### src/rtl/demux_32bits_6.sv
// Six-way registered demultiplexer with one-word slots per destination,
// valid/ready handshakes on both sides and a saturating drop counter.
module demux_32bits_6 #(
   parameter int LARGURA = 32
) (
   input  logic               clock,
   input  logic               reset,
   input  logic [LARGURA-1:0] entrada,
   input  logic [3:0]         seletor,
   input  logic               entrada_valida,
   output logic               entrada_pronta,
   output logic [LARGURA-1:0] saida1,
   output logic [LARGURA-1:0] saida2,
   output logic [LARGURA-1:0] saida3,
   output logic [LARGURA-1:0] saida4,
   output logic [LARGURA-1:0] saida5,
   output logic [LARGURA-1:0] saida6,
   output logic [5:0]         saida_valida,
   input  logic [5:0]         saida_pronta,
   output logic               erro,
   output logic [7:0]         descartes
);

   logic [LARGURA-1:0] dado [6];
   logic [5:0]         alvo;
   logic [5:0]         dreno;
   logic [5:0]         carga;
   logic               legal;
   logic               descarte;

   // One-hot destination; all-zero means an illegal code
   always_comb begin
      alvo = '0;
      unique case (seletor)
         4'b0000: alvo = 6'b000001;
         4'b0001: alvo = 6'b000010;
         4'b0010: alvo = 6'b000100;
         4'b0110: alvo = 6'b001000;
         4'b0111: alvo = 6'b010000;
         4'b1100: alvo = 6'b100000;
         default: alvo = 6'b000000;
      endcase
   end

   assign legal    = |alvo;
   assign dreno    = saida_valida & saida_pronta;
   assign entrada_pronta =
      !legal || (|(alvo & (~saida_valida | dreno)));
   assign carga    = {6{entrada_valida & entrada_pronta}} & alvo;
   assign descarte = entrada_valida && !legal;

   always_ff @(posedge clock) begin
      if (reset) begin
         saida_valida <= '0;
         erro         <= 1'b0;
         descartes    <= '0;
         for (int k = 0; k < 6; k++) dado[k] <= '0;
      end else begin
         // A load wins over a drain of the same slot
         saida_valida <= (saida_valida & ~dreno) | carga;
         erro         <= descarte;
         if (descarte && descartes != 8'hFF)
            descartes <= descartes + 8'd1;
         for (int k = 0; k < 6; k++)
            if (carga[k]) dado[k] <= entrada;
      end
   end

   assign saida1 = dado[0];
   assign saida2 = dado[1];
   assign saida3 = dado[2];
   assign saida4 = dado[3];
   assign saida5 = dado[4];
   assign saida6 = dado[5];

endmodule

### config.mk
export PLATFORM = asap7
export DESIGN_NAME = demux_32bits_6
export DESIGN_NICKNAME = d
export VERILOG_FILES = /design/src/rtl/demux_32bits_6.sv
export SDC_FILE = /design/constraint.sdc
export NUM_CORES = 1
export LEC_CHECK = 0
export ABC_AREA = 1
export CORE_MARGIN = 2
export CORE_UTILIZATION = 45
export CORNER = WC
export DETAILED_ROUTE_END_ITERATION = 16
export DONT_BUFFER_PORTS = 1
export GPL_TIMING_DRIVEN = 0
export PLACE_DENSITY_LB_ADDON = 0.15
export REMOVE_ABC_BUFFERS = 1
export SLEW_MARGIN = 10
export SYNTH_ARGS = -nofsm -noshare
export SYNTH_HDL_FRONTEND = slang
export SYNTH_SLANG_ARGS = --single-unit
### constraint.sdc
# times in ps, capacitances in fF
create_clock -name clock -period 598 [get_ports clock]
set_input_delay 149.5 -clock clock [delete_from_list [all_inputs] [get_ports clock]]
set_output_delay 149.5 -clock clock [all_outputs]
set_load 1 [all_outputs]
==> out/summary.txt, run 1 <==
status: complete, no violations
Pwr Density: 4550 nW/um^2
leading area contributor after synthesis: DFFHQNx1_ASAP7_75t_R
clock tree from TritonCTS: built
die area: 427 sq um
placement-stage worst setup slack: -56.2 ps
clock latency reported for the late side of the worst-skew pair: 140 ps
routed wire length per instance: 2.61 microns
category of the most critical setup path: flip-flop to flip-flop
global routing usage on M4: 6.20%
instance area after placement: 132 sq um
leakage dissipation: 1870 nW
post-layout instance area: 138 sq um
share of the clock period used by the worst path after layout: 93.7%
leftover overflow at the end of global routing: 0
CTS max path bufs: 3
die width: 20.7 microns
Most Crowded Layer GR: M2
cell-by-cell listing of the critical path: INVx1 -> NAND2x1 -> NAND3x1 -> NAND2x1 -> NOR2x1 -> AOI21x1 -> NAND3x1 -> BUFx6f -> BUFx3 -> BUFx4f -> OAI21x1
Ant. Diodes: 0
root buffer cell: BUFx4_ASAP7_75t_R
number of gates given a new drive strength after cts: 0
final core utilization: 50.6%
Synth top cells by count: 250 x INVx1_ASAP7_75t_R, 208 x NAND2x1_ASAP7_75t_R, 207 x DFFHQNx1_ASAP7_75t_R
post-route worst setup slack: 37.5 ps
most frequent cell after synthesis: INVx1_ASAP7_75t_R
Worst slew margin: 34.1%
core outline area: 273 sq um
critical path endpoint category: flip-flop
mean instance size in the synthesized netlist: 0.129 sq um
M2 Usage GRT: 17.4%
H-tree depth reported by CTS: 1
# IOs: 253
DRC violations left: 0
wire length of the first global-routing pass: 4.41 mm
Primary FF master, synth: DFFHQNx1_ASAP7_75t_R
post-synthesis sequential area ratio: 48.3%
effective utilization at floorplan: 45.8%
Worst Path Arrival: 672 ps
worst hold slack: 18.2 ps
Iteration-0 DRC Markers: 70
critical path launch point type: flip-flop
flop and latch count out of synthesis: 207
slew at the pin with the worst max-slew slack: 211 ps
clock slew at reported path FFs: 23 ps
pin count of the biggest net entering global routing: 13
Max Clock Skew: 9.49 ps
async set-reset flop share out of synthesis: 0%
synth top area cells: DFFHQNx1_ASAP7_75t_R 48%, OAI21x1_ASAP7_75t_R 19%, NAND2x1_ASAP7_75t_R 15%
via/cell ratio: 6.61
post-synthesis to final-layout area growth: 10.5%
overall global routing resource usage: 8.30%
type of the worst min-delay path: input pin to flip-flop
Net count, final: 1069
total number of clock tree sinks: 207
Crit Path Max Fanout: 12
slowest stage cell on the critical path: AOI21x1_ASAP7_75t_R
routability cong.: 0.533
drt pass-1 iters: 4
cts bufs inserted: 26
via count: 7684
number of warnings issued by yosys: 1
vias in the first global route: 6874
RSZ-0062 raised after global routing: false
largest incremental delay on the critical path: 104 ps
count of pins over their slew limit: 0
synthesized area: 125 sq um
cell family with the largest share of critical-path delay: simple AND/OR/NAND/NOR gates
cell count after synthesis: 966
fmax: 1780 MHz
Crit path buffers/inverters: 4
final setup violation count: 0
die height: 20.7 microns
Final ANT Viol Nets: 0
clock period minus worst slack: 560 ps
synth unique cells: 18
number of hold violations in the final report: 0
final wirelength: 3.03 mm
# Max-Cap Violations: 0
# port buffers: 0
Total Negative Setup Slacks: 0 ps
maximum vdd ir drop: 3.36 mV
layout cell share with drive strength beyond 1: 12.4%
fraction of post-synthesis cell area in the top cell type by area: 48.3%
floorplan row count: 61
Critical Path RT: 709 ps
post-DP HPWL: 2.43 mm
M3 Usage GRT: 15.1%
-- layout make-up --
| type | count | area (sq um) |
|---|---|---|
| Timing Repair Buffer | 69 | 8.76 |
| Multi-Input combinational cell | 469 | 48.3 |
| Fill cell | 1378 | 135 |
| Inverter | 251 | 11.0 |
| Sequential cell | 207 | 60.4 |
| Tap cell | 122 | 3.56 |
| Clock buffer | 44 | 6.05 |
-- report_power, final --
part           total (mW)  switching [mW]  internal [mW]
registers           0.331         0.00114          0.329
clock network       0.254           0.111          0.143
logic              0.0436          0.0301         0.0122
total               0.629           0.142          0.485
-- kinds of logic after synthesis --
group / count (synthesis) / synth area share [%]
AO/OA/AOI/OAI: 217 / 20.2
buffers and inverters: 290 / 13.0
flip-flops: 207 / 48.3
AND/OR/NAND/NOR: 252 / 18.4
-- final timing paths --
check	from	endpoint	slack [ps]	cells after the start
worst min register to register	descartes[7]	descartes[7]	80	1
worst min-delay path	reset	descartes[0]	18	2
worst max-delay path	saida_valida[3]	dado[3][26]	38	11
worst max register to register	saida_valida[3]	dado[3][26]	38	11
-- through the flow --
step           instances  power (mW)
2_1_floorplan        927       0.372
3_3_place_gp        1049       0.378
3_5_place_dp        1117       0.386
4_1_cts             1162       0.634
5_1_grt             1162       0.647
6_report            1162       0.629
-- per-layer routing --
metal / part of all wire [%] / routed length, microns
M7: 0 / 0
M6: 0 / 0
M4: 15 / 468
M5: 4.9 / 148
M2: 38 / 1140
M3: 42 / 1280
-- flip-flops by register name (all words and copies together) (netlist names) --
| signal | cells |
|---|---|
| dado | 192 |
| descartes | 8 |
| erro | 1 |
| saida_valida | 6 |
-- cell usage in the layout (no fill, tap or decap), types with 2 or more instances in the layout --
master and instances:
AND2x2_ASAP7_75t_R 9, AND3x1_ASAP7_75t_R 2, AO21x1_ASAP7_75t_R 3, AOI211x1_ASAP7_75t_R 2, AOI21x1_ASAP7_75t_R 9, BUFx2_ASAP7_75t_R 13
BUFx4_ASAP7_75t_R 3, BUFx4f_ASAP7_75t_R 44, BUFx6f_ASAP7_75t_R 27, BUFx8_ASAP7_75t_R 24, DFFHQNx1_ASAP7_75t_R 207, INVx1_ASAP7_75t_R 250
NAND2x1_ASAP7_75t_R 208, NAND3x1_ASAP7_75t_R 13, NOR2x1_ASAP7_75t_R 16, OA21x2_ASAP7_75t_R 3, OAI21x1_ASAP7_75t_R 200, OR2x2_ASAP7_75t_R 3
-- repair_timing --
item | CTS | global route
hold buffers | 1 | 0
setup buffers | 0 | 0
endpoints found under the hold margin | 10 | 0
No activity file was read; power rests on OpenSTA's default activity.
==> inputs of run 2 (changes only) <==
--- a/config.mk
+++ b/config.mk
@@ -9,6 +9,7 @@
 export CORE_MARGIN = 2
 export CORE_UTILIZATION = 45
 export CORNER = WC
+export CTS_BUF_LIST = BUFx16f_ASAP7_75t_R
 export DETAILED_ROUTE_END_ITERATION = 16
 export DONT_BUFFER_PORTS = 1
 export GPL_TIMING_DRIVEN = 0
==> constraint.sdc (replaced) <==
# times in ps, capacitances in fF
create_clock -name clock -period 598 [get_ports clock]
set_input_delay 119.6 -clock clock [delete_from_list [all_inputs] [get_ports clock]]
set_output_delay 119.6 -clock clock [all_outputs]
set_load 1 [all_outputs]
==> run 2 against run 1 <==
Effect of this change:
- setup slack improved by 3.0 ps
- hold slack got worse by 3.4 ps
- clock power about the same
- maximum frequency increased by 0.54%
- sequential cell count unchanged
- non-clock buffer count decreased by 1
- register-to-register slack improved by 3 ps
- cell count decreased by 2.0%
- critical path type unchanged
- critical endpoint is now dado[2][26]
- largest power group unchanged
==> out/summary.txt, run 2 (synthesis results as in run 1) <==
status: complete, no violations
number of hold violations in the final report: 0 (unchanged)
Final ANT Viol Nets: 0 (unchanged)
effective utilization at floorplan: 45.8% (unchanged)
register name with the most flops: dado
placement-stage worst setup slack: -26.3 ps (+29.9 ps)
Placed Instances: 1117 (unchanged)
die area: 427 sq um (unchanged)
post-synthesis to final-layout area growth: 10.1%
Ant. Diodes: 0 (unchanged)
routed wire length per instance: 2.61 microns (about the same)
Critical Path RT: 663 ps (-46 ps)
clock slew at reported path FFs: 23 ps (about the same)
multi-input combinational cell area: 48.3 sq um (unchanged)
# Max-Cap Violations: 0 (unchanged)
CTS max path bufs: 3 (unchanged)
fillcell total: 1356 (-1.6%)
worst hold slack: 14.8 ps (-3.38 ps)
final wirelength: 2.97 mm (-1.9%)
slowest stage cell on the critical path: AOI21x1_ASAP7_75t_R
flip-flop count of the largest register, all copies and words added: 192 (unchanged)
area occupied by registers: 60.4 sq um (unchanged)
via/cell ratio: 6.58 (-0.48%)
most frequent standard cell in the layout excluding fill and tap cells: INVx1_ASAP7_75t_R
vias in the first global route: 6693 (-2.6%)
Worst Path Arrival: 622 ps (-49 ps)
cell-by-cell listing of the critical path: INVx1 -> NAND2x1 -> NAND3x1 -> NAND2x1 -> NOR2x1 -> AOI21x1 -> NAND3x1 -> BUFx6f -> BUFx6f -> BUFx4f -> OAI21x1
total number of clock tree sinks: 207 (unchanged)
root buffer cell: BUFx16f_ASAP7_75t_R
category of the most critical setup path: flip-flop to flip-flop
fmax: 1790 MHz (+0.54%)
RSZ-0062 raised after global routing: false
clock tree from TritonCTS: built
cts bufs inserted: 14 (-46%)
Pwr Density: 4590 nW/um^2 (+0.79%)
leakage dissipation: 1870 nW (+0.39%)
pin count of the biggest net entering global routing: 23 (+10)
critical path endpoint category: flip-flop
Worst slew margin: 34.3% (+0.17 points)
# IOs: 253 (unchanged)
via count: 7496 (-2.4%)
H-tree depth reported by CTS: 1 (unchanged)
die height: 20.7 microns (unchanged)
highest-count cells in the layout ignoring fill and taps: 250 x INVx1_ASAP7_75t_R, 208 x NAND2x1_ASAP7_75t_R, 207 x DFFHQNx1_ASAP7_75t_R
instance area after placement: 132 sq um (unchanged)
critical path launch point type: flip-flop
number of gates given a new drive strength after cts: 0 (unchanged)
maximum vdd ir drop: 3.44 mV (+2.4%)
Crit Path Max Fanout: 12 (unchanged)
slew at the pin with the worst max-slew slack: 210 ps (-0.551 ps)
wire length of the first global-routing pass: 4.33 mm (-1.9%)
share of the clock period used by the worst path after layout: 93.2% (-0.50 points)
final cell count without fillers: 1139 (-2.0%)
post-route worst setup slack: 40.5 ps (+3.02 ps)
largest incremental delay on the critical path: 104 ps (about the same)
post-DP HPWL: 2.43 mm (unchanged)
final setup violation count: 0 (unchanged)
core outline area: 273 sq um (unchanged)
routability cong.: 0.533 (unchanged)
count of pins over their slew limit: 0 (unchanged)
floorplan row count: 61 (unchanged)
clock latency reported for the late side of the worst-skew pair: 92 ps (-49 ps)
die width: 20.7 microns (unchanged)
overall global routing resource usage: 8.15% (-0.14 points)
biggest registers after layout: dado: 192 flops, descartes: 8 flops, saida_valida: 6 flops
DRC violations left: 0 (unchanged)
drt pass-1 iters: 4 (unchanged)
CTS Hold Bufs: 0 (-1)
leftover overflow at the end of global routing: 0 (unchanged)
Max Clock Skew: 7.42 ps (-2.07 ps)
layout cell share with drive strength beyond 1: 10.4% (-2.0 points)
post-layout instance area: 138 sq um (-0.35%)
Iteration-0 DRC Markers: 99 (+41%)
clock period minus worst slack: 557 ps (-3.02 ps)
Post-CTS Setup Inserts: 0 (unchanged)
Net count, final: 1056 (-1.2%)
type of the worst min-delay path: input pin to flip-flop
# port buffers: 0 (unchanged)
## run 2: cell types whose count changed in the layout (fill, tap and decap cells not counted), sizes merged
cell	delta
INV	+6
BUF	-30
CKINVDC	+1
## run 2: power breakdown
group | leakage, nW | internal, mW | switching (mW)
Clock | 115 | 0.140 | 0.117
Combinational | 1230 | 0.0122 | 0.0297
Sequential | 522 | 0.330 | 0.00113
Total | 1870 | 0.482 | 0.148
## run 2: path summary, 6_finish.rpt
path / startpoint / end / slack (ps) / cells after the start
setup / recovery: saida_valida[3] / dado[2][26] / 41 / 11
hold / removal: reset / descartes[7] / 15 / 1
setup reg to reg: saida_valida[3] / dado[2][26] / 41 / 11
hold reg to reg: descartes[7] / descartes[7] / 78 / 1
## run 2: layer usage
metal  wire length [microns]  GRT usage [%]  vias to the layer above
M5                       137           2.05                        2
M7                         0              0                        -
M1                         -              -                     2938
M3                      1250           14.9                      477
M6                         0              0                        0
M4                       467           6.09                      144
M2                      1110           17.2                     3935
## run 2: critical path: cells and delay by family, from the launching register on
kind                   cells  cell delay, ps
AO/OA/AOI/OAI              2             124
flip-flops                 1              74
AND/OR/NAND/NOR            5             175
buffers and inverters      4             151
## run 2: layout make-up
cell class                      instances  share of cell area (%)
Clock inverter                          7                   0.604
Clock buffer                           15                    3.50
Tap cell                              122                    2.59
Multi-Input combinational cell        469                    35.1
Inverter                              251                    7.99
Timing Repair Buffer                   68                    6.32
Sequential cell                       207                    43.9
## run 2: through the flow
| step | power, mW | utilization [%] | TNS (ps) |
|---|---|---|---|
| final | 0.631 | 50.4 | 0 |
| after global routing | 0.648 | 50.4 | 0 |
| after CTS | 0.636 | 50.4 | 0 |
| after detailed placement | 0.386 | 48.3 | -1656 |
| after global placement | 0.378 | 45.1 | -39547 |
| after floorplan | 0.372 | - | -13921 |
==> inputs of run 3 (changes only) <==
--- a/config.mk
+++ b/config.mk
@@ -12,7 +12,6 @@
 export CTS_BUF_LIST = BUFx16f_ASAP7_75t_R
 export DETAILED_ROUTE_END_ITERATION = 16
 export DONT_BUFFER_PORTS = 1
-export GPL_TIMING_DRIVEN = 0
 export PLACE_DENSITY_LB_ADDON = 0.15
 export REMOVE_ABC_BUFFERS = 1
 export SLEW_MARGIN = 10
==> constraint.sdc (replaced) <==
# times in ps, capacitances in fF
create_clock -name clock -period 598 [get_ports clock]
set_input_delay 59.8 -clock clock [delete_from_list [all_inputs] [get_ports clock]]
set_output_delay 59.8 -clock clock [all_outputs]
set_load 1 [all_outputs]
==> run 3 against run 2 <==
Effect of this change:
- via count is 0.67% lower
- critical path depth is 1 lower
- maximum frequency increased by 8.8%
- hold slack got worse by 11 ps
- critical path type unchanged
- non-clock buffer count is 37 lower
- die area unchanged
==> out/summary.txt, run 3 (synthesis results as in run 1) <==
fillcell total: 1400 (+3.2%)
cts bufs inserted: 13 (-1)
number of hold violations in the final report: 0 (unchanged)
# Max-Cap Violations: 0 (unchanged)
critical path endpoint category: flip-flop
post-DP HPWL: 2.16 mm (-11%)
leftover overflow at the end of global routing: 0 (unchanged)
root buffer cell: BUFx16f_ASAP7_75t_R
post-route worst setup slack: 85.4 ps (+44.9 ps)
final setup violation count: 0 (unchanged)
leakage dissipation: 1700 nW (-9.2%)
die width: 20.7 microns (unchanged)
RSZ-0062 raised after global routing: false
via count: 7446 (-0.67%)
core outline area: 273 sq um (unchanged)
Ant. Diodes: 0 (unchanged)
H-tree depth reported by CTS: 1 (unchanged)
Pwr Density: 4590 nW/um^2 (about the same)
via/cell ratio: 6.78 (+3.0%)
Crit Path Max Fanout: 21 (+9)
category of the most critical setup path: flip-flop to flip-flop
register name with the most flops: dado
die area: 427 sq um (unchanged)
Critical Path RT: 675 ps (+13 ps)
clock period minus worst slack: 513 ps (-44.9 ps)
number of gates given a new drive strength after cts: 0 (unchanged)
CTS max path bufs: 3 (unchanged)
# port buffers: 0 (unchanged)
maximum vdd ir drop: 3.97 mV (+15%)
final wirelength: 2.97 mm (about the same)
flip-flop count of the largest register, all copies and words added: 192 (unchanged)
count of pins over their slew limit: 0 (unchanged)
routability cong.: 0.537 (+0.75%)
effective utilization at floorplan: 45.8% (unchanged)
wire length of the first global-routing pass: 4.30 mm (-0.55%)
# IOs: 253 (unchanged)
final cell count without fillers: 1098 (-3.6%)
overall global routing resource usage: 8.15% (about the same)
Iteration-0 DRC Markers: 132 (+33%)
clock latency reported for the late side of the worst-skew pair: 91 ps (about the same)
share of the clock period used by the worst path after layout: 85.7% (-7.5 points)
DRC violations left: 0 (unchanged)
Placed Instances: 1072 (-4.0%)
clock slew at reported path FFs: 23 ps (about the same)
fmax: 1950 MHz (+8.8%)
pin count of the biggest net entering global routing: 34 (+48%)
clock tree from TritonCTS: built
status: complete, no violations
vias in the first global route: 6480 (-3.2%)
die height: 20.7 microns (unchanged)
floorplan row count: 61 (unchanged)
biggest registers after layout: dado: 192 flops, descartes: 8 flops, saida_valida: 6 flops
Worst slew margin: 34.8% (+0.52 points)
critical path launch point type: flip-flop
Net count, final: 1018 (-3.6%)
type of the worst min-delay path: input pin to flip-flop
placement-stage worst setup slack: 76.2 ps (+102 ps)
Max Clock Skew: 6.75 ps (-0.667 ps)
highest-count cells in the layout ignoring fill and taps: 251 x INVx1_ASAP7_75t_R, 208 x NAND2x1_ASAP7_75t_R, 207 x DFFHQNx1_ASAP7_75t_R
Worst Path Arrival: 590 ps (-32 ps)
Final ANT Viol Nets: 0 (unchanged)
most frequent standard cell in the layout excluding fill and tap cells: INVx1_ASAP7_75t_R
slew at the pin with the worst max-slew slack: 209 ps (-1.65 ps)
drt pass-1 iters: 4 (unchanged)
layout cell share with drive strength beyond 1: 6.56% (-3.9 points)
total number of clock tree sinks: 207 (unchanged)
post-synthesis to final-layout area growth: 4.19%
final core utilization: 47.7% (-2.7 points)
routed wire length per instance: 2.71 microns (+3.7%)
worst hold slack: 3.79 ps (-11.0 ps)
[run 3: changes by cell type in the layout (fill, tap and decap cells not counted), sizes merged]
cell     delta
BUF        -39
CKINVDC     -1
INV         -1
[run 3: power breakdown]
part           switching, mW  total, mW  internal [mW]  leakage, nW
Clock                  0.109      0.228          0.119         95.5
Sequential           0.00114      0.331          0.330          522
Combinational         0.0291     0.0377        0.00748         1080
Total                  0.139      0.597          0.456         1700
[run 3: metrics by stage]
step	instance area (sq um)	TNS, ps	power (mW)
global placement	125	0	0.379
global route	130	0	0.613
finish	130	0	0.597
detailed placement	125	0	0.379
floorplan	120	-2104	0.372
CTS	130	0	0.601
[run 3: layout make-up]
class,count,area (sq um),share of cell area [%]
Clock buffer,13,4.17,3.20
Clock inverter,5,0.292,0.224
Tap cell,122,3.56,2.73
Sequential cell,207,60.4,46.4
Inverter,251,11.0,8.44
Multi-Input combinational cell,469,48.3,37.1
Timing Repair Buffer,31,2.51,1.93
[run 3: worst paths after layout]
| check | startpoint | slack, ps | cells after the start | end |
|---|---|---|---|---|
| setup / recovery | saida_valida[0] | 85 | 10 | dado[4][31] |
| hold / removal | reset | 4 | 3 | descartes[6] |
| setup reg to reg | saida_valida[0] | 85 | 10 | dado[4][31] |
| hold reg to reg | descartes[7] | 78 | 1 | descartes[7] |
[run 3: repair_timing]
| action | in CTS | in global routing |
|---|---|---|
| endpoints found under the hold margin | 12 | 0 |
| setup endpoints to repair | 0 | 0 |
| setup buffers | 0 | 0 |
| hold buffers | 8 | 0 |
[run 3: per-layer routing]
metal / wire length [microns] / part of all wire [%] / global-route usage (%)
M3: 1200 / 40 / 14.1
M6: 0 / 0 / 0
M7: 0 / 0 / 0
M5: 151 / 5.1 / 2.29
M4: 465 / 16 / 5.60
M2: 1160 / 39 / 18.4
[run 3: critical path, stage by stage (launching register included)]
cell                  delay, ps
DFFHQNx1_ASAP7_75t_R         74
INVx1_ASAP7_75t_R            24
NAND2x1_ASAP7_75t_R          35
NAND3x1_ASAP7_75t_R          20
NAND2x1_ASAP7_75t_R          25
NOR2x1_ASAP7_75t_R           25
AOI21x1_ASAP7_75t_R         103
AOI21x1_ASAP7_75t_R          41
BUFx3_ASAP7_75t_R            81
NAND2x1_ASAP7_75t_R          42
OAI21x1_ASAP7_75t_R          22
